--- config.mk ---
export PLATFORM = asap7
export DESIGN_NAME = tcpc_transmit_scheduler_flat
export DESIGN_NICKNAME = d
export VERILOG_FILES = /design/src/rtl/tcpc_transmit_scheduler_if.sv /design/src/rtl/tcpc_transmit_scheduler.sv /design/src/flat_wrapper.sv
export SDC_FILE = /design/constraint.sdc
export NUM_CORES = 1
export LEC_CHECK = 0
export BUFFER_PORTS_ARGS = -buffer_cell BUFx2_ASAP7_75t_R
export CORE_UTILIZATION = 61
export CORNER = WC
export DETAILED_ROUTE_END_ITERATION = 10
export HOLD_SLACK_MARGIN = 15.0
export PLACE_DENSITY_LB_ADDON = 0.15
export SETUP_SLACK_MARGIN = 5.0
export SLEW_MARGIN = 0
export SYNTH_ARGS = -nofsm -noshare
export SYNTH_HDL_FRONTEND = slang
export SYNTH_SLANG_ARGS = --single-unit
export TNS_END_PERCENT = 100
--- constraint.sdc ---
# times in ps, capacitances in fF
create_clock -name clk -period 1080 [get_ports clk]
set_clock_uncertainty 20 [all_clocks]
set_input_delay 108 -clock clk [delete_from_list [all_inputs] [get_ports clk]]
set_output_delay 108 -clock clk [all_outputs]
set_load 0.5 [all_outputs]
--- src/rtl/tcpc_transmit_scheduler_if.sv ---
// Transmit-path handshake bundle between the TCPC register/PHY environment
// (master side) and the transmit scheduler (slave side).
interface tcpc_transmit_scheduler_if;
  logic       transmit_wr;
  logic [7:0] TRANSMIT;
  logic       rx_busy;
  logic       msg_done;
  logic       msg_goodcrc;
  logic       hr_success;
  logic       hr_failed;
  logic       msg_start;
  logic       msg_abort;
  logic [2:0] msg_sop_type;
  logic       hr_hard_reset_L;
  logic       hr_cable_reset_L;
  logic       ALERT_TransmitSuccessful;
  logic       ALERT_TransmitSOPMessageFailed;
  logic       ALERT_TransmitSOPMessageDiscarded;
  logic       busy;

  modport master (
    output transmit_wr, TRANSMIT, rx_busy, msg_done, msg_goodcrc, hr_success, hr_failed,
    input  msg_start, msg_abort, msg_sop_type, hr_hard_reset_L, hr_cable_reset_L,
           ALERT_TransmitSuccessful, ALERT_TransmitSOPMessageFailed,
           ALERT_TransmitSOPMessageDiscarded, busy
  );

  modport slave (
    input  transmit_wr, TRANSMIT, rx_busy, msg_done, msg_goodcrc, hr_success, hr_failed,
    output msg_start, msg_abort, msg_sop_type, hr_hard_reset_L, hr_cable_reset_L,
           ALERT_TransmitSuccessful, ALERT_TransmitSOPMessageFailed,
           ALERT_TransmitSOPMessageDiscarded, busy
  );
endinterface

--- src/rtl/tcpc_transmit_scheduler.sv ---
// TCPC transmit scheduler: decodes TRANSMIT writes, runs SOP* message attempts
// with GoodCRC retries and a watchdog, issues hard/cable reset requests, lets a
// reset preempt an in-flight message, and reports outcomes as ALERT pulses.
// Every output is a flop; its next value is derived from the next state.
module tcpc_transmit_scheduler #(
  parameter int          MAX_RETRY   = 3,
  parameter logic [15:0] MSG_TIMEOUT = 16'd1000
) (
  input  logic                         clk,
  input  logic                         reset_L,
  tcpc_transmit_scheduler_if.slave     tx
);

  typedef enum logic [2:0] {IDLE, MSG_START, MSG_WAIT, HR_START, HR_WAIT} state_t;

  localparam logic [1:0] RETRY_CAP = (MAX_RETRY >= 3) ? 2'd3 : 2'(MAX_RETRY);
  localparam logic [2:0] T_HARD    = 3'b101;
  localparam logic [2:0] T_CABLE   = 3'b110;
  localparam logic [2:0] T_BIST    = 3'b111;

  state_t      state_q, state_d;
  logic [2:0]  type_q, type_d;
  logic [1:0]  retries_q, retries_d;
  logic [15:0] wdog_q, wdog_d;
  logic        msg_start_q, msg_start_d;
  logic        abort_q, abort_d;
  logic        hard_q, hard_d;
  logic        cable_q, cable_d;
  logic        succ_q, succ_d;
  logic        fail_q, fail_d;
  logic        disc_q, disc_d;
  logic        busy_q, busy_d;

  logic        hr_wr;
  logic        attempt_fail;
  logic [1:0]  req_retries;

  // Next-state, retry/watchdog bookkeeping and registered-output values.
  always_comb begin
    state_d      = state_q;
    type_d       = type_q;
    retries_d    = retries_q;
    wdog_d       = wdog_q;
    abort_d      = 1'b0;
    succ_d       = 1'b0;
    fail_d       = 1'b0;
    disc_d       = 1'b0;
    attempt_fail = 1'b0;
    hr_wr        = tx.transmit_wr &&
                   (tx.TRANSMIT[2:0] == T_HARD || tx.TRANSMIT[2:0] == T_CABLE);
    req_retries  = (tx.TRANSMIT[5:4] > RETRY_CAP) ? RETRY_CAP : tx.TRANSMIT[5:4];

    case (state_q)
      IDLE: begin
        if (tx.transmit_wr) begin
          type_d    = tx.TRANSMIT[2:0];
          retries_d = req_retries;
          if (hr_wr)            state_d = HR_START;
          else if (tx.rx_busy)  disc_d  = 1'b1;
          else                  state_d = MSG_START;
        end
      end
      MSG_START, MSG_WAIT: begin
        if (hr_wr) begin
          // A reset request wins over anything the message path reports.
          abort_d   = 1'b1;
          disc_d    = 1'b1;
          type_d    = tx.TRANSMIT[2:0];
          retries_d = req_retries;
          state_d   = HR_START;
        end else begin
          disc_d = tx.transmit_wr;
          if (state_q == MSG_START) begin
            wdog_d  = MSG_TIMEOUT;
            state_d = MSG_WAIT;
          end else begin
            wdog_d = (wdog_q == 16'd0) ? 16'd0 : wdog_q - 16'd1;
            if (tx.msg_done) begin
              if (tx.msg_goodcrc || type_q == T_BIST) begin
                succ_d  = 1'b1;
                state_d = IDLE;
              end else begin
                attempt_fail = 1'b1;
              end
            end else if (wdog_q <= 16'd1) begin
              // Watchdog reaches zero this cycle: give up on the attempt.
              attempt_fail = 1'b1;
              abort_d      = 1'b1;
            end
            if (attempt_fail) begin
              if (retries_q != 2'd0) begin
                retries_d = retries_q - 2'd1;
                state_d   = MSG_START;
              end else begin
                fail_d  = 1'b1;
                state_d = IDLE;
              end
            end
          end
        end
      end
      HR_START: begin
        disc_d  = tx.transmit_wr;
        state_d = HR_WAIT;
      end
      HR_WAIT: begin
        disc_d = tx.transmit_wr;
        if (tx.hr_success) begin
          succ_d  = 1'b1;
          state_d = IDLE;
        end else if (tx.hr_failed) begin
          fail_d  = 1'b1;
          state_d = IDLE;
        end
      end
      default: state_d = IDLE;
    endcase

    msg_start_d = (state_d == MSG_START);
    hard_d      = !(state_d == HR_START && type_d == T_HARD);
    cable_d     = !(state_d == HR_START && type_d == T_CABLE);
    busy_d      = (state_d != IDLE);
  end

  // State and output registers; reset drops any command without an ALERT.
  always_ff @(posedge clk or negedge reset_L) begin
    if (!reset_L) begin
      state_q     <= IDLE;
      type_q      <= 3'b000;
      retries_q   <= 2'd0;
      wdog_q      <= 16'd0;
      msg_start_q <= 1'b0;
      abort_q     <= 1'b0;
      hard_q      <= 1'b1;
      cable_q     <= 1'b1;
      succ_q      <= 1'b0;
      fail_q      <= 1'b0;
      disc_q      <= 1'b0;
      busy_q      <= 1'b0;
    end else begin
      state_q     <= state_d;
      type_q      <= type_d;
      retries_q   <= retries_d;
      wdog_q      <= wdog_d;
      msg_start_q <= msg_start_d;
      abort_q     <= abort_d;
      hard_q      <= hard_d;
      cable_q     <= cable_d;
      succ_q      <= succ_d;
      fail_q      <= fail_d;
      disc_q      <= disc_d;
      busy_q      <= busy_d;
    end
  end

  assign tx.msg_start                         = msg_start_q;
  assign tx.msg_abort                         = abort_q;
  assign tx.msg_sop_type                      = type_q;
  assign tx.hr_hard_reset_L                   = hard_q;
  assign tx.hr_cable_reset_L                  = cable_q;
  assign tx.ALERT_TransmitSuccessful          = succ_q;
  assign tx.ALERT_TransmitSOPMessageFailed    = fail_q;
  assign tx.ALERT_TransmitSOPMessageDiscarded = disc_q;
  assign tx.busy                              = busy_q;

endmodule

--- src/flat_wrapper.sv ---
// flat-port wrapper written by rule: the top's interface ports become plain ports
module tcpc_transmit_scheduler_flat 
#(
  parameter int          MAX_RETRY   = 3,
  parameter logic [15:0] MSG_TIMEOUT = 16'd1000
)
  (clk, reset_L, tx_transmit_wr, tx_TRANSMIT, tx_rx_busy, tx_msg_done, tx_msg_goodcrc, tx_hr_success, tx_hr_failed, tx_msg_start, tx_msg_abort, tx_msg_sop_type, tx_hr_hard_reset_L, tx_hr_cable_reset_L, tx_ALERT_TransmitSuccessful, tx_ALERT_TransmitSOPMessageFailed, tx_ALERT_TransmitSOPMessageDiscarded, tx_busy);
  tcpc_transmit_scheduler_if tx_i ();
  input  logic clk;
  input  logic reset_L;
  input wire logic [$bits(tx_i.transmit_wr)-1:0] tx_transmit_wr;
  input wire logic [$bits(tx_i.TRANSMIT)-1:0] tx_TRANSMIT;
  input wire logic [$bits(tx_i.rx_busy)-1:0] tx_rx_busy;
  input wire logic [$bits(tx_i.msg_done)-1:0] tx_msg_done;
  input wire logic [$bits(tx_i.msg_goodcrc)-1:0] tx_msg_goodcrc;
  input wire logic [$bits(tx_i.hr_success)-1:0] tx_hr_success;
  input wire logic [$bits(tx_i.hr_failed)-1:0] tx_hr_failed;
  output wire logic [$bits(tx_i.msg_start)-1:0] tx_msg_start;
  output wire logic [$bits(tx_i.msg_abort)-1:0] tx_msg_abort;
  output wire logic [$bits(tx_i.msg_sop_type)-1:0] tx_msg_sop_type;
  output wire logic [$bits(tx_i.hr_hard_reset_L)-1:0] tx_hr_hard_reset_L;
  output wire logic [$bits(tx_i.hr_cable_reset_L)-1:0] tx_hr_cable_reset_L;
  output wire logic [$bits(tx_i.ALERT_TransmitSuccessful)-1:0] tx_ALERT_TransmitSuccessful;
  output wire logic [$bits(tx_i.ALERT_TransmitSOPMessageFailed)-1:0] tx_ALERT_TransmitSOPMessageFailed;
  output wire logic [$bits(tx_i.ALERT_TransmitSOPMessageDiscarded)-1:0] tx_ALERT_TransmitSOPMessageDiscarded;
  output wire logic [$bits(tx_i.busy)-1:0] tx_busy;
  assign tx_i.transmit_wr = tx_transmit_wr;
  assign tx_i.TRANSMIT = tx_TRANSMIT;
  assign tx_i.rx_busy = tx_rx_busy;
  assign tx_i.msg_done = tx_msg_done;
  assign tx_i.msg_goodcrc = tx_msg_goodcrc;
  assign tx_i.hr_success = tx_hr_success;
  assign tx_i.hr_failed = tx_hr_failed;
  assign tx_msg_start = tx_i.msg_start;
  assign tx_msg_abort = tx_i.msg_abort;
  assign tx_msg_sop_type = tx_i.msg_sop_type;
  assign tx_hr_hard_reset_L = tx_i.hr_hard_reset_L;
  assign tx_hr_cable_reset_L = tx_i.hr_cable_reset_L;
  assign tx_ALERT_TransmitSuccessful = tx_i.ALERT_TransmitSuccessful;
  assign tx_ALERT_TransmitSOPMessageFailed = tx_i.ALERT_TransmitSOPMessageFailed;
  assign tx_ALERT_TransmitSOPMessageDiscarded = tx_i.ALERT_TransmitSOPMessageDiscarded;
  assign tx_busy = tx_i.busy;
  tcpc_transmit_scheduler #(.MAX_RETRY(MAX_RETRY), .MSG_TIMEOUT(MSG_TIMEOUT)) u_core (.clk(clk), .reset_L(reset_L), .tx(tx_i));
endmodule
--- asap7_excerpts/config.mk ---
# Some lines of asap7/config.mk
# The design's config.mk overrides what is set with ?=.
export DONT_USE_CELLS          = *x1p*_ASAP7* *xp*_ASAP7*
export DONT_USE_CELLS          += SDF* ICG*
export MIN_ROUTING_LAYER       ?= M2
export MIN_CLK_ROUTING_LAYER   ?= M4
export MAX_ROUTING_LAYER       ?= M7
--- asap7_excerpts/tech.lef ---
# Some lines of asap7/lef/asap7_tech_1x_201209.lef
LAYER M1
  TYPE ROUTING ;
  DIRECTION VERTICAL ;
  PITCH 0.036 ;
  WIDTH 0.018 ;
END M1
LAYER M2
  TYPE ROUTING ;
  DIRECTION HORIZONTAL ;
  WIDTH 0.018 ;
  PITCH 0.045 0.036 ;
END M2
LAYER M3
  TYPE ROUTING ;
  DIRECTION VERTICAL ;
  PITCH 0.036 ;
  WIDTH 0.018 ;
END M3
LAYER M4
  TYPE ROUTING ;
  DIRECTION HORIZONTAL ;
  PITCH 0.048 ;
  WIDTH 0.024 ;
END M4
LAYER M5
  TYPE ROUTING ;
  DIRECTION VERTICAL ;
  PITCH 0.048 ;
  WIDTH 0.024 ;
END M5
LAYER M6
  TYPE ROUTING ;
  DIRECTION HORIZONTAL ;
  PITCH 0.064 ;
  WIDTH 0.032 ;
END M6
LAYER M7
  TYPE ROUTING ;
  DIRECTION VERTICAL ;
  PITCH 0.064 ;
  WIDTH 0.032 ;
  TYPE ROUTING ;
  DIRECTION VERTICAL ;
END M7
# Some lines of asap7/lef/asap7sc7p5t_28_R_1x_220121a.lef
SITE asap7sc7p5t
  CLASS CORE ;
  SIZE 0.054 BY 0.270 ;
END asap7sc7p5t
--- asap7_excerpts/setRC.tcl ---
# Some lines of asap7/setRC.tcl
# Resistance in kohm and capacitance in fF, per um of wire. Final timing uses extracted values instead.
set_layer_rc -layer M2 -resistance 4.62311E-02 -capacitance 1.84542E-01
set_layer_rc -layer M3 -resistance 3.63251E-02 -capacitance 1.53955E-01
set_layer_rc -layer M4 -resistance 2.03083E-02 -capacitance 1.89434E-01
set_layer_rc -layer M5 -resistance 1.93005E-02 -capacitance 1.71593E-01
set_layer_rc -layer M6 -resistance 1.18619E-02 -capacitance 1.76146E-01
set_layer_rc -layer M7 -resistance 1.25311E-02 -capacitance 1.47030E-01
set_wire_rc -signal -resistance 3.23151E-02 -capacitance 1.73323E-01
set_wire_rc -clock -resistance 5.13971E-02 -capacitance 1.44549E-01
--- asap7_excerpts/cells.lib ---
/* Excerpt of the cell library that the flow read, with its values unchanged. It holds, for a
   selection of cell families, the type with the most instances after synthesis of run 1. It also
   covers part of the worst setup path after synthesis of run 1. Delay tables are given for some
   arcs of that path. Where several tables fit an arc's edges, the slowest sets its delay; tables
   that set no delay on this path are left out. The other tables are samples, cut to their first
   index points. All files have the units and conditions of the first. Everything else is left out.
   */
/* asap7/lib/NLDM/asap7sc7p5t_INVBUF_RVT_SS_nldm_220122.lib.gz */
library (asap7sc7p5t_INVBUF_RVT_SS_nldm_211120) {
  delay_model : table_lookup;
  capacitive_load_unit (1,ff);
  leakage_power_unit : "1pW";
  time_unit : "1ps";
  voltage_unit : "1V";
  input_threshold_pct_fall : 50;
  input_threshold_pct_rise : 50;
  nom_temperature : 100;
  nom_voltage : 0.63;
  output_threshold_pct_fall : 50;
  output_threshold_pct_rise : 50;
  slew_lower_threshold_pct_fall : 10;
  slew_lower_threshold_pct_rise : 10;
  slew_upper_threshold_pct_fall : 90;
  slew_upper_threshold_pct_rise : 90;
  operating_conditions (PVT_0P63V_100C) {
    process : 1;
    temperature : 100;
    voltage : 0.63;
  }
  cell (INVx1_ASAP7_75t_R) {
    area : 0.04374;
    leakage_power () {
      value : 707.158;
    }
    pin (Y) {
      direction : output;
      function : "!A";
      max_capacitance : 46.08;
    }
    pin (A) {
      direction : input;
      capacitance : 0.578766;
    }
  }
}
/* asap7/lib/NLDM/asap7sc7p5t_OA_RVT_SS_nldm_211120.lib.gz */
library (asap7sc7p5t_OA_RVT_SS_nldm_211120) {
  lu_table_template (delay_template_7x7_x1) {
    variable_1 : input_net_transition;
    variable_2 : total_output_net_capacitance;
  }
  cell (OA211x2_ASAP7_75t_R) {
    area : 0.11664;
    pin (Y) {
      direction : output;
      function : "(A1 * B * C) + (A2 * B * C)";
      max_capacitance : 92.16;
      timing () {
        related_pin : "B";
        timing_sense : positive_unate;
        timing_type : combinational;
        when : "(A1 * A2 * C)";
        cell_fall (delay_template_7x7_x1) {
          index_1 ("5, 10, 20, 40, 80, 160, 320");
          index_2 ("1.44, 2.88, 5.76, 11.52, 23.04, 46.08, 92.16");
          values ( \
            "52.6754, 58.8834, 68.6641, 84.8274, 114.046, 170.411, 282.341", \
            "54.3689, 60.5942, 70.3764, 86.6268, 115.854, 172.225, 284.156", \
            "57.5715, 63.7942, 73.5612, 89.8033, 119.07, 175.448, 287.356", \
            "64.5959, 70.8144, 80.6286, 96.8584, 126.142, 182.533, 294.458", \
            "79.7972, 85.8514, 95.6142, 111.83, 141.093, 197.478, 309.389", \
            "105.545, 112.206, 122.343, 138.857, 168.102, 224.511, 336.308", \
            "141.372, 148.87, 160.256, 177.742, 207.79, 264.297, 376.009" \
          );
        }
      }
    }
    pin (A1) {
      direction : input;
      capacitance : 0.452518;
    }
    pin (A2) {
      direction : input;
      capacitance : 0.481403;
    }
    pin (B) {
      direction : input;
      capacitance : 0.364942;
    }
    pin (C) {
      direction : input;
      capacitance : 0.375156;
    }
  }
}
/* asap7/lib/NLDM/asap7sc7p5t_SEQ_RVT_SS_nldm_220123.lib */
library (asap7sc7p5t_SEQ_RVT_SS_nldm_220123) {
  lu_table_template (delay_template_7x7) {
    variable_1 : input_net_transition;
    variable_2 : total_output_net_capacitance;
  }
  power_lut_template (passive_power_template_7x1) {
    variable_1 : input_transition_time;
  }
  cell (DFFASRHQNx1_ASAP7_75t_R) {
    area : 0.37908;
    leakage_power () {
      value : 4004.39;
    }
    pin (QN) {
      direction : output;
      function : "IQN";
      max_capacitance : 46.08;
      timing () {
        related_pin : "CLK";
        timing_sense : non_unate;
        timing_type : rising_edge;
        cell_fall (delay_template_7x7) {
          index_1 ("5, 10, 20, 40, 80, 160, 320");
          index_2 ("0.72, 1.44, 2.88, 5.76, 11.52, 23.04, 46.08");
          values ( \
            "80.3453, 89.6984, 103.894, 124.444, 157.11, 215.258, 327.35", \
            "82.1774, 91.5516, 105.75, 126.286, 158.988, 217.08, 329.112", \
            "85.879, 95.2297, 109.433, 129.978, 162.66, 220.817, 332.963", \
            "92.7843, 102.134, 116.347, 136.878, 169.595, 227.733, 339.94", \
            "103.8, 113.186, 127.4, 147.952, 180.674, 238.76, 350.848", \
            "119.48, 128.851, 143.06, 163.615, 196.357, 254.443, 366.515", \
            "141.763, 151.05, 165.217, 185.76, 218.484, 276.574, 388.898" \
          );
        }
      }
    }
    pin (CLK) {
      direction : input;
      capacitance : 0.433982;
      internal_power () {
        when : "(!D * !RESETN * !SETN * !QN)";
        rise_power (passive_power_template_7x1) {
          index_1 ("5, 10");
          values ( \
            "0.212268, 0.210696" \
          );
        }
      }
    }
    pin (D) {
      direction : input;
      capacitance : 0.527811;
    }
    pin (RESETN) {
      direction : input;
      capacitance : 0.704025;
    }
    pin (SETN) {
      direction : input;
      capacitance : 1.02641;
    }
    ff (IQN,IQNN) {
      clear : "!SETN";
      clocked_on : "CLK";
      next_state : "!D";
      preset : "!RESETN";
    }
  }
}
/* asap7/lib/NLDM/asap7sc7p5t_SIMPLE_RVT_SS_nldm_211120.lib.gz */
library (asap7sc7p5t_SIMPLE_RVT_SS_nldm_211120) {
  lu_table_template (delay_template_7x7_x1) {
    variable_1 : input_net_transition;
    variable_2 : total_output_net_capacitance;
  }
  cell (AND2x2_ASAP7_75t_R) {
    area : 0.08748;
    leakage_power () {
      value : 2258.46;
    }
    pin (Y) {
      direction : output;
      function : "(A * B)";
      max_capacitance : 92.16;
    }
    pin (A) {
      direction : input;
      capacitance : 0.447496;
    }
    pin (B) {
      direction : input;
      capacitance : 0.490388;
    }
  }
  cell (XNOR2x2_ASAP7_75t_R) {
    area : 0.16038;
    pin (Y) {
      direction : output;
      function : "(A * B) + (!A * !B)";
      max_capacitance : 92.16;
      timing () {
        related_pin : "B";
        timing_sense : negative_unate;
        timing_type : combinational;
        when : "!A";
        cell_rise (delay_template_7x7_x1) {
          index_1 ("5, 10, 20, 40, 80, 160, 320");
          index_2 ("1.44, 2.88, 5.76, 11.52, 23.04, 46.08, 92.16");
          values ( \
            "42.586, 47.8199, 57.4526, 76.1083, 113.078, 186.883, 334.347", \
            "43.8185, 49.056, 58.6787, 77.3377, 114.311, 188.113, 335.565", \
            "46.7809, 52.0103, 61.6559, 80.3066, 117.281, 191.08, 338.547", \
            "52.4053, 57.6436, 67.4198, 85.9809, 122.959, 196.761, 344.239", \
            "60.2124, 65.4359, 75.0696, 93.732, 130.708, 204.499, 351.982", \
            "70.7101, 75.972, 85.6014, 104.289, 141.233, 215.052, 362.546", \
            "83.8617, 89.1498, 98.8614, 117.585, 154.546, 228.452, 375.944" \
          );
        }
      }
    }
    pin (A) {
      direction : input;
      capacitance : 0.902191;
    }
    pin (B) {
      direction : input;
      capacitance : 0.858791;
    }
  }
}
; Word level (Yosys, flattened, before mapping)
; Index checks and enable logic that the tools add are counted.
[totals]
mem_bits_rw = 0
latchBits = 0
out_inout_bits = 11
in_bits = 16
mem_count = 0
rom_bits = 0
register_bits = 32
elab_cells = 98
[op_classes]
eq_ne = 15
n_mux = 51
bitwise = 1
reduce_logical = 16
n_div = 0
n_addsub = 2
order_cmp = 1
n_shift = 0
mul = 0
[op_table]
columns = op, n
row1 = $mux W3, 12
row2 = $mux W16, 2
row3 = $mux W1, 26
row4 = $eq A3 B3 Y1 const B, 6
row5 = $le A16 B1 Y1 const B, 1
row6 = $logic_not A16 Y1, 1
row7 = $sub A16 B1 Y16 const B, 1
row8 = $pmux W3 S4, 1
row9 = $mux W2, 5
row10 = $eq A3 B2 Y1 const B, 3
row11 = $eq A3 B1 Y1 const B, 2
row12 = $ne A3 B1 Y1 const B, 2
row13 = $pmux W3 S2, 1
row14 = $reduce_and A5 Y1, 1
row15 = $pmux W1 S2, 2
row16 = $pmux W2 S2, 1
row17 = $reduce_bool A2 Y1, 2
row18 = $reduce_or A2 Y1, 2
row19 = $logic_and A1 B1 Y1, 3
row20 = $logic_not A3 Y1, 1
row21 = $ne A3 B2 Y1 const B, 1
row22 = $pmux W1 S3, 1
row23 = $reduce_bool A3 Y1, 1
row24 = $logic_not A1 Y1, 2
row25 = other kinds (5), 6

; Depth between registers and ports, before layout
; Gate-level depths: netlist of run 1.
[logic_depth]
depth_word = 14
depth_mapped = 8

; Least setup slack after synthesis of run 1
; No wires, ideal clock.
[synth_timing]
path_kind = reg-to-reg
from = reg u_core.state_q[1]
to = reg u_core.wdog_q[2]
setup_ps = 34.1
t_arrival_ps = 408.1
required_time_ps = 1025.9
n_path_buf = 1
path_stages_with_launch = 7
slack_ps = 617.8
cell_sequence = DFFASRHQNx1 -> XOR2x1 -> OA211x2 -> BUFx2 -> AND3x1 -> XNOR2x2 -> AND2x2
[synth_via]
elab_chain_cells = 3
elab_cells_between_ends = 5
cone_classes = eq/ne: 2 / mux: 1 / reduce/logical: 2
[synth_lines]
columns = element, line_no
row1 = from (decl), tcpc_transmit_scheduler.sv:21  ; state_t state_q, state_d;
row2 = from (signal assigned), tcpc_transmit_scheduler.sv:141  ; state_q <= state_d;
row3 = $eq A3 B2 Y1 / $eq A3 B1 Y1 (equally long branches), "tcpc_transmit_scheduler.sv:53, tcpc_transmit_scheduler.sv:73"
row4 = $reduce_or A2 Y1, tcpc_transmit_scheduler.sv:53  ; case (state_q)
row5 = $reduce_and A2 Y1 (no line), n/a
row6 = to (signal assigned), tcpc_transmit_scheduler.sv:144  ; wdog_q <= wdog_d;
row7 = to (decl), tcpc_transmit_scheduler.sv:24  ; logic [15:0] wdog_q, wdog_d;
; Several ways; a longest one is shown, not always the timed one.
; A chain may end at the register's enable or synchronous reset.

; Worst setup path in the final report of run 1
[layout_timing]
from = reg u_core.state_q[2]
to = reg u_core.wdog_q[14]
; The elaborated chain is that of the path after synthesis.

; Cells and area after synthesis of run 1, for the excerpt's cell types
[synth_cell_usage]
columns = cell_type, n, total_area_um2
row1 = DFFASRHQNx1, 32, 12.131
row2 = INVx1, 29, 1.268
row3 = AND2x2, 13, 1.137
row4 = XNOR2x2, 5, 0.802
row5 = OA211x2, 3, 0.350
row6 = other types (27), 114, 11.956
row7 = all cells, 196, 27.644

; Worst setup path after synthesis of run 1, arc by arc
; No wires, ideal clock.
[synth_launch]
path_kind = reg-to-reg
launch_clock_arrival_ps = 0.0
[synth_path_arcs]
columns = cell_type, arc, edge_in_out, in_slew_ps, load_cap_fF, arc_delay_ps, t_out_ps
row1 = DFFASRHQNx1, CLK to QN, rise to fall, 0.0, 5.17, 118.4, 118.4
row2 = XOR2x1, A to Y, fall to fall, 81.5, 2.20, 57.4, 175.8
row3 = OA211x2, B to Y, fall to fall, 45.7, 1.93, 68.9, 244.7
row4 = BUFx2, A to Y, fall to fall, 27.2, 8.10, 53.9, 298.6
row5 = AND3x1, C to Y, fall to fall, 46.8, 1.29, 38.9, 337.5
row6 = XNOR2x2, B to Y, fall to rise, 19.6, 0.49, 43.2, 380.7
row7 = AND2x2, B to Y, rise to rise, 14.2, 0.53, 27.4, 408.1
[synth_capture]
t_arrival_ps = 408.1
required_time_ps = 1025.9
slack_ps = 617.8

==> results of run 1 <==
[synth_stat cells, drive strengths merged]
cell type / count
DFFASRHQN: 32
INV: 29
AND2: 15
AND3: 12
BUF: 12
AO21: 11
NAND2: 10
NOR2: 10
AO32: 7
AND4: 6
OA21: 6
OAI21: 6
OR3: 6
AOI21: 5
AOI22: 5
XNOR2: 5
AND5: 3
OA211: 3
AO221: 2
AO22: 2
NAND3: 2
OR2: 2
AOI211: 1
AOI221: 1
OR5: 1
TIEHI: 1
XOR2: 1
[stage by stage]
step	total power [mW]	cell area [um^2]	utilization	instances
global route	0.1274	31.73	0.7312	294
global placement	0.1057	31.04	0.7154	286
finish	0.1227	31.73	0.7312	294
floorplan	0.1009	29.00	-	227
detailed placement	0.1066	31.04	0.7154	286
CTS	0.1226	31.73	0.7312	294
[power groups by stage]
stage               Sequential [mW]  Combinational [mW]  Clock [mW]
floorplan                    0.0451              0.0558           0
global placement             0.0466              0.0591           0
detailed placement           0.0469              0.0597           0
CTS                          0.0461              0.0599      0.0165
global route                 0.0468              0.0632      0.0173
finish                       0.0462              0.0601      0.0164
[worst paths after layout]
| check | startpoint | to | cells after the start |
|---|---|---|---|
| max | u_core.state_q[2]$_DFF_PN0_ | u_core.wdog_q[14]$_DFFE_PN0P_ | 5 |
| min | tx_TRANSMIT[5] | u_core.retries_q[1]$_DFFE_PN0P_ | 2 |
| max reg2reg | u_core.state_q[2]$_DFF_PN0_ | u_core.wdog_q[14]$_DFFE_PN0P_ | 5 |
| min reg2reg | u_core.wdog_q[7]$_DFFE_PN0P_ | u_core.wdog_q[7]$_DFFE_PN0P_ | 1 |
| max in group asynchronous | reset_L | u_core.tx.hr_cable_reset_L$_DFF_PN1_ | 1 |
| min in group asynchronous | reset_L | u_core.state_q[2]$_DFF_PN0_ | 1 |
[layout make-up]
| type | instances | area (um^2) | area share |
|---|---|---|---|
| Timing Repair Buffer | 23 | 1.677 | 0.05285 |
| Multi-Input combinational cell | 122 | 13.17 | 0.4150 |
| Sequential cell | 32 | 12.13 | 0.3824 |
| Tap cell | 48 | 1.400 | 0.04412 |
| Clock buffer | 8 | 0.6853 | 0.02160 |
| Inverter | 29 | 1.268 | 0.03998 |
| Tie cell | 32 | 1.400 | 0.04412 |
[cells by family after synthesis]
| kind of cell | count (synthesis) | synth area share |
|---|---|---|
| and+or+nand+nor | 67 | 0.2352 |
| buffers and inverters | 41 | 0.08333 |
| other | 1 | 0.001582 |
| AOI/OAI and AO/OA | 49 | 0.2057 |
| xor gates and xnor gates | 6 | 0.03534 |
| DFF | 32 | 0.4388 |
[sequential cells by signal, summed over array words and instances (netlist names)]
name	flops
u_core.retries_q	2
u_core.state_q	3
u_core.tx.ALERT_TransmitSOPMessageDiscarded	1
u_core.tx.ALERT_TransmitSOPMessageFailed	1
u_core.tx.ALERT_TransmitSuccessful	1
u_core.tx.busy	1
u_core.tx.hr_cable_reset_L	1
u_core.tx.hr_hard_reset_L	1
u_core.tx.msg_abort	1
u_core.tx.msg_sop_type	3
u_core.tx.msg_start	1
u_core.wdog_q	16
[layer usage]
metal | GRT usage | routed length (um)
M3 | 0.1683 | 248
M7 | 0 | 0
M6 | 0 | 0
M4 | 0.02038 | 48
M2 | 0.1767 | 168
M5 | 0.02581 | 11
[cell usage in the layout, fill, tap and decap left out, types with 2 or more instances in the layout]
master / count
NAND2x1: 10
AO22x1: 2
AND5x1: 3
BUFx2: 30
AND4x1: 6
DFFASRHQNx1: 32
TIEHIx1: 32
AND3x1: 11
OA211x2: 3
AO21x1: 11
AOI22x1: 5
INVx1: 29
OAI21x1: 6
AND2x4: 2
NAND3x1: 2
OA21x2: 6
AO221x1: 2
AOI21x1: 5
XNOR2x2: 5
AO32x1: 7
OR2x2: 2
OR3x1: 6
NOR2x1: 9
AND2x2: 13
==> flow_summary.toml, run 1 <==
[logic_synthesis]
ys_top_cells_by_area = "DFFASRHQNx1 (44%), INVx1 (4.6%), AND2x2 (4.1%), AND3x1 (3.5%), AO21x1 (3.5%)"
syn_area_um2 = 27.64
synth_cells = 196
seq_area_frac_synth = 0.4388
ys_ff_latch = 32
synthDistinctLibCells = 32
synth_top_cell_area_share = 0.4388
yosysTopAreaCell = "DFFASRHQNx1"
yosysWarnings = 1
avgSynthCellArea_um2 = 0.1410

[timing]
tightest_slew_ps = 218.2
fmax_ghz = 1.947
max_slew_margin = 0.3183
period_minus_slack_ps = 513.6
fin_crit_sh = 0.4756
holdWs_ps = 38.15
finalHoldViolations = 0
rsz0062_at_grt = "false"
postLayoutSetupSlackWorst_ps = 566.4
drv_slew = 0
setup_tns_ps = 0
setup_viol_count_final = 0

[cells_and_area]
n_antenna_cell = 0
final_net_count = 261
drive_gt1_frac = 0.2602
area_delta_synth_final_pct = 14.77
num-fill-cells = 231

[status]
status = "finished clean"

[placement]
place_hpwl_um = 355.3
portBuffers = 23
post-place-ws_ps = 577.0
place.gp.congestion = 0.5119

[min_path]
worstHoldPathType = "in -> reg"

[setup_path]
end_kind = "register"
path_max_fanout = 14
crit_type = "reg -> reg"
cp_slowest_stage_delay_ps = 166
cp.arrival_ps = 541
crit_path_start_kind = "register"
rrSetupSlack_ps = 566
crit_chain = "OA211x2, AND3x1, AND2x2, XNOR2x2, AND2x2"
cp_slowest_cell = "DFFASRHQNx1"
critical_path.top_delay_family = "flip-flops"
cp_common_cell = "AND2x2"
critPathBufInv = 0
critPathRequiredTime_ps = 1108

[routing]
detail-route-antenna-nets = 0
first_iter_violations = 17
vias_per_cell = 6.622
drt-wirelength-per-cell_um = 1.622
drc = 0
first_pass_iters = 2
vias = 1947
totalWireLength_um = 477

[grt]
grt_max_degree = 33
grt_pass1_wl_um = 792
first_global_vias = 1727
overflow = 0
gr-usage-all-layers = 0.08048

[cts]
clk_path_buf_depth = 2
path_clk_slew_ps = 46
cts_tree = "built"
cts_sinks = 32
cts_hold_buf = 0
cts_buffers = 5
post_cts_resized = 0
ctsRootBufferMaster = "BUFx2"
postCtsSetupBuffers = 0
htreeDepth = 2
clock_latency_ps = 74

[floorplanning]
die_height_um = 8.731
core_area_um2 = 43.39
placementRows = 24
initial_core_util = 0.6371
die_area_um2 = 76.23
die_width_um = 8.731
boundaryPins = 27

[pwr]
power.density_mw_per_mm2 = 3867
power_frac_comb = 0.490
power_switching_mw = 0.04854
power_frac_seq = 0.377
p_sw_frac = 0.3957
vdd_drop_max_uv = 950.0
p_leak_nw = 285.8
intPower_mw = 0.07384
p_clk_frac = 0.133

[run]
cap_viol_max_count = 0
(Power assumes the default switching activity.)
==> inputs of run 2 (changes only) <==
--- a/config.mk
+++ b/config.mk
@@ -5,8 +5,9 @@
 export SDC_FILE = /design/constraint.sdc
 export NUM_CORES = 1
 export LEC_CHECK = 0
+export ABC_AREA = 1
 export BUFFER_PORTS_ARGS = -buffer_cell BUFx2_ASAP7_75t_R
-export CORE_UTILIZATION = 61
+export CORE_UTILIZATION = 59
 export CORNER = WC
 export DETAILED_ROUTE_END_ITERATION = 10
 export HOLD_SLACK_MARGIN = 15.0
==> constraint.sdc (replaced) <==
# times in ps, capacitances in fF
create_clock -name clk -period 480 [get_ports clk]
set_clock_uncertainty 20 [all_clocks]
set_input_delay 48 -clock clk [delete_from_list [all_inputs] [get_ports clk]]
set_output_delay 48 -clock clk [all_outputs]
set_load 0.5 [all_outputs]
==> flow_summary.toml, run 2 <==
[logic_synthesis]
ys_top_cells_by_area = "DFFASRHQNx1 (38%), NAND2x1 (8.5%), INVx1 (6.2%), NOR2x1 (6.1%), AOI21x1 (5.9%)"
ys_ff_latch = 32
synth_ff_type = "DFFASRHQNx1"
syn_area_um2 = 31.80
synth_top_cells_by_count = "INVx1 (45), DFFASRHQNx1 (32), NAND2x1 (31)"
seq_area_frac_synth = 0.3815
yosysWarnings = 1
avgSynthCellArea_um2 = 0.1309
yosysMostFrequentCell = "INVx1"
synthDistinctLibCells = 32
synth_cells = 243
synth_top_cell_area_share = 0.3815
yosysTopAreaCell = "DFFASRHQNx1"
async_flop_share = 1.000

[grt]
grt_max_degree = 31
first_global_vias = 2163
grt_pass1_wl_um = 903
overflow = 0
grt-busiest-layer = "M2"
grtUsagem3 = 0.1600
m2_usage = 0.1785
use_m4 = 0.02157
gr-usage-all-layers = 0.08010

[placement]
place_hpwl_um = 408
place.gp.congestion = 0.5944
portBuffers = 23
dp.cells = 355
post-place-ws_ps = 16.78

[timing]
max_slew_margin = 0.3960
fmax_ghz = 2.178
setup_viol_count_final = 0
postLayoutSetupSlackWorst_ps = 20.79
tightest_slew_ps = 193.3
setup_tns_ps = 0
period_minus_slack_ps = 459.2
rsz0062_at_grt = "true"
finalHoldViolations = 0
fin_crit_sh = 0.9567
drv_slew = 0

[cells_and_area]
num-fill-cells = 296
stdcell_count = 376
n_antenna_cell = 0
final_cell_mix = "BUFx2 (54), INVx1 (45), DFFASRHQNx1 (32), TIEHIx1 (32), NAND2x1 (31)"
area_delta_synth_final_pct = 20.49
drive_gt1_frac = 0.2870
final_net_count = 340
layout_commonest_cell = "BUFx2"
regMostFlops = "u_core.wdog_q"
largest_reg_flops = 16

[cts]
cts_sinks = 32
cts_buffers = 5
clk_path_buf_depth = 2
ctsRootBufferMaster = "BUFx2"
htreeDepth = 2
clock_latency_ps = 76
path_clk_slew_ps = 45
cts_tree = "built"

[routing]
totalWireLength_um = 520
drc = 0
drt-wirelength-per-cell_um = 1.383
vias = 2241
vias_per_cell = 5.960
first_iter_violations = 15
detail-route-antenna-nets = 0
first_pass_iters = 3

[setup_path]
crit_type = "reg -> reg"
reg2reg_depth = 8
rrSetupSlack_ps = 21
r2r_end = "u_core.wdog_q[1]$_DFFE_PN0P_"
cp_slowest_cell = "DFFASRHQNx1"
r2r_start = "u_core.wdog_q[2]$_DFFE_PN0P_"
crit_chain = "NAND2x1, NOR2x1, NAND2x2, NOR2x2, NOR2x1, NOR2x2, AO21x1, INVx1"
cp_slowest_stage_delay_ps = 115
end_kind = "register"
crit_path_start_kind = "register"
cp.arrival_ps = 493
path_max_fanout = 7
critPathRequiredTime_ps = 513

[floorplanning]
die_width_um = 9.341
boundaryPins = 27
core_area_um2 = 51.18
die_area_um2 = 87.25
die_height_um = 9.341
placementRows = 26
initial_core_util = 0.6214

[min_path]
whs_path_depth = 4
holdCritStartpoint = "tx_msg_goodcrc"
worstHoldPathType = "in -> reg"
holdPathEnd = "u_core.tx.ALERT_TransmitSuccessful$_DFF_PN0_"

[pwr]
p_leak_nw = 372.7
vdd_drop_max_uv = 2492
power.density_mw_per_mm2 = 8517

[run]
cap_viol_max_count = 0

[status]
status = "finished clean"
run 2: changes by cell type after synthesis, sizes merged, moves of 5 or more:
cell	before	now
NAND2	10	36
INV	29	49
NOR2	10	26
AOI21	5	16
OAI21	6	13
AND3	12	6
AND4	6	0
BUF	12	6
AND2	15	10
AO32	7	2
run 2: logic make-up (layout without fill, tap and decap cells):
kind of cell,count (synthesis),count (layout),synth area share
DFF,32,32,0.3815
buffers and inverters,55,105,0.09033
xor gates and xnor gates,4,4,0.02017
AOI/OAI and AO/OA,62,62,0.2192
other,1,32,0.001376
and+or+nand+nor,89,89,0.2875
run 2: per-stage QoR:
stage                     total power, mW    util  area, um^2  hold WS, ps
after global placement             0.2866  0.7160       36.64        68.77
after CTS                          0.3264  0.7427       38.01        15.45
after detailed placement           0.2894  0.7160       36.64        68.55
after floorplan                    0.2599       -       33.15       -14.84
final                              0.3263  0.7487       38.32        17.06
after global routing               0.3409  0.7487       38.32        15.30
run 2: worst max path at each step:
| stage | start | end |
|---|---|---|
| 2_1_floorplan | u_core.state_q[0]$_DFF_PN0_ | u_core.wdog_q[2]$_DFFE_PN0P_ |
| 3_3_place_gp | u_core.wdog_q[5]$_DFFE_PN0P_ | u_core.wdog_q[1]$_DFFE_PN0P_ |
| 3_5_place_dp | u_core.wdog_q[5]$_DFFE_PN0P_ | u_core.wdog_q[1]$_DFFE_PN0P_ |
| 4_1_cts | u_core.wdog_q[5]$_DFFE_PN0P_ | u_core.wdog_q[1]$_DFFE_PN0P_ |
| 5_1_grt | u_core.wdog_q[5]$_DFFE_PN0P_ | u_core.wdog_q[1]$_DFFE_PN0P_ |
| 6_report | u_core.wdog_q[2]$_DFFE_PN0P_ | u_core.wdog_q[1]$_DFFE_PN0P_ |
run 2: timing repair:
item	in CTS	in global routing
hold buffers	10	2
hold endpoints to repair	34	4
resized for setup	0	1
endpoints found under the setup margin	0	2
setup buffers	0	2
run 2: cell type report:
class,count,area (um^2),share of cell area
Tie cell,32,1.400,0.03653
Multi-Input combinational cell,155,16.75,0.4372
Inverter,49,2.289,0.05974
Sequential cell,32,12.13,0.3166
Tap cell,52,1.516,0.03957
Clock buffer,7,0.6415,0.01674
Timing Repair Buffer,49,3.587,0.09361
run 2: metal layers:
metal	vias to the layer above	wire, um
M1	893	-
M2	1206	196
M3	121	255
M4	21	48
M5	0	20
M6	0	0
M7	-	0
run 2: critical path, delay by kind of cell, from the launching register on:
kind / cells / cell delay [ps]
DFF: 1 / 115
buffers and inverters: 1 / 13
AOI/OAI and AO/OA: 1 / 45
and+or+nand+nor: 6 / 242
run 2: power by group:
group          total (mW)  internal, mW  switching, mW  leakage [nW]
Combinational       0.197        0.0803          0.116           288
Sequential         0.0936        0.0794         0.0141          74.6
Clock              0.0361        0.0167         0.0194          9.90
==> inputs of run 3 (changes only) <==
--- a/config.mk
+++ b/config.mk
@@ -5,11 +5,10 @@
 export SDC_FILE = /design/constraint.sdc
 export NUM_CORES = 1
 export LEC_CHECK = 0
-export ABC_AREA = 1
-export BUFFER_PORTS_ARGS = -buffer_cell BUFx2_ASAP7_75t_R
-export CORE_UTILIZATION = 59
+export CORE_UTILIZATION = 61
 export CORNER = WC
 export DETAILED_ROUTE_END_ITERATION = 10
+export DONT_BUFFER_PORTS = 1
 export HOLD_SLACK_MARGIN = 15.0
 export PLACE_DENSITY_LB_ADDON = 0.15
 export SETUP_SLACK_MARGIN = 5.0
==> flow_summary.toml, run 3 (same netlist as run 1, synthesis figures left out) <==
[floorplanning]
die_height_um = 8.731
initial_core_util = 0.6371
die_width_um = 8.731
boundaryPins = 27
die_area_um2 = 76.23
placementRows = 24
core_area_um2 = 43.39

[timing]
finalHoldViolations = 0
fmax_ghz = 2.160
setup_tns_ps = 0
rsz0062_at_grt = "false"
fin_crit_sh = 0.9645
drv_slew = 0
period_minus_slack_ps = 463.0
tightest_slew_ps = 205.5
max_slew_margin = 0.3579
setup_viol_count_final = 0
postLayoutSetupSlackWorst_ps = 17.04

[cells_and_area]
area_delta_synth_final_pct = 23.05
final_cell_mix = "BUFx2 (57), DFFASRHQNx1 (32), TIEHIx1 (32)"
multi_input_area_um2 = 13.17
final_net_count = 291
num-fill-cells = 182
layout_commonest_cell = "BUFx2"
seq_area_um2 = 12.13
regMostFlops = "u_core.wdog_q"
stdcell_count = 324
drive_gt1_frac = 0.3406
n_antenna_cell = 0
largest_reg_flops = 16

[cts]
clock_latency_ps = 75
cts_tree = "built"
ctsRootBufferMaster = "BUFx2"
cts_sinks = 32
path_clk_slew_ps = 42
htreeDepth = 2
cts_buffers = 5
clk_path_buf_depth = 2

[routing]
detail-route-antenna-nets = 0
vias = 2184
totalWireLength_um = 567
drt-wirelength-per-cell_um = 1.750
wl_m2_um = 174
vias_per_cell = 6.741
wl_m3_um = 316
wl_m4_um = 65
drc = 0
first_iter_violations = 30
first_pass_iters = 4

[placement]
place_hpwl_um = 387.5
post-place-ws_ps = 28.46
dp.cells = 279
portBuffers = 0
place.gp.congestion = 0.5419

[setup_path]
crit_path_start_kind = "register"
critPathRequiredTime_ps = 506
path_max_fanout = 9
end_kind = "register"
crit_type = "reg -> reg"
cp.arrival_ps = 489

[pwr]
p_leak_nw = 326.8
power.density_mw_per_mm2 = 8529
vdd_drop_max_uv = 1876

[run]
cap_viol_max_count = 0

[grt]
gr-usage-all-layers = 0.09720
grt_max_degree = 31
first_global_vias = 1960
grt_pass1_wl_um = 949
overflow = 0

[min_path]
worstHoldPathType = "in -> reg"

[status]
status = "finished clean"
[run 3: changes by cell type in the layout (fill, tap and decap cells not counted), moves of 5 or more]
cell / before / now
AND2x2: 8 / 13
AND3x1: 6 / 11
AND4x1: 0 / 6
AO32x1: 2 / 7
AOI21x1: 16 / 5
INVx1: 45 / 29
NAND2x1: 31 / 10
NAND2x2: 5 / 0
NOR2x1: 22 / 9
OAI21x1: 13 / 6
[run 3: routing by layer]
layer,GRT usage,vias up,part of all wire
M7,0,-,0
M6,0,0,0
M5,0.02637,0,0.019
M4,0.02949,13,0.11
M3,0.2177,177,0.56
M2,0.1962,1201,0.31
M1,-,793,-
[run 3: worst paths after layout]
path,from,to,slack [ps],depth (start not counted)
min in group asynchronous,reset_L,u_core.tx.hr_hard_reset_L$_DFF_PN1_,24,5
hold / removal,tx_rx_busy,u_core.state_q[0]$_DFF_PN0_,21,5
setup reg to reg,u_core.state_q[0]$_DFF_PN0_,u_core.wdog_q[2]$_DFFE_PN0P_,17,6
hold reg to reg,u_core.wdog_q[7]$_DFFE_PN0P_,u_core.wdog_q[7]$_DFFE_PN0P_,74,1
max in group asynchronous,reset_L,u_core.wdog_q[5]$_DFFE_PN0P_,301,5
setup / recovery,u_core.state_q[0]$_DFF_PN0_,u_core.wdog_q[2]$_DFFE_PN0P_,17,6
[run 3: final cells by class]
class | instances | share of cell area
Multi-Input combinational cell | 122 | 0.3871
Clock buffer | 8 | 0.02015
Sequential cell | 32 | 0.3566
Timing Repair Buffer | 53 | 0.1166
Inverter | 29 | 0.03729
Tie cell | 32 | 0.04115
Tap cell | 48 | 0.04115
[run 3: power by group]
group          internal, mW  total [mW]  switching, mW  leakage (nW)
logic                0.0761       0.156         0.0799           241
clock network        0.0169      0.0361         0.0192          9.90
registers            0.0822      0.0977         0.0154          76.0
[run 3: worst max-delay path, cell delays in order, from the launching register on]
cell,delay (ps)
DFFASRHQNx1,118
XOR2x1,58
OA211x2,75
BUFx3,50
AND3x1,39
XNOR2x2,45
AND2x2,28
[run 3: timing repair]
item,CTS,global route
setup endpoints to repair,0,1
gates resized for setup,0,0
setup buffers,0,1
endpoints found under the hold margin,48,1
hold buffers,35,1
[run 3: stage by stage]
| stage | total power, mW | util | area [um^2] | hold WS [ps] |
|---|---|---|---|---|
| final | 0.2901 | 0.7839 | 34.02 | 20.77 |
| after detailed placement | 0.2407 | 0.7043 | 30.56 | -11.09 |
| after global placement | 0.2368 | 0.7043 | 30.56 | -11.29 |
| after CTS | 0.2864 | 0.7789 | 33.80 | 15.67 |
| after global routing | 0.3007 | 0.7839 | 34.02 | 17.31 |
| after floorplan | 0.2268 | - | 29.00 | -14.84 |
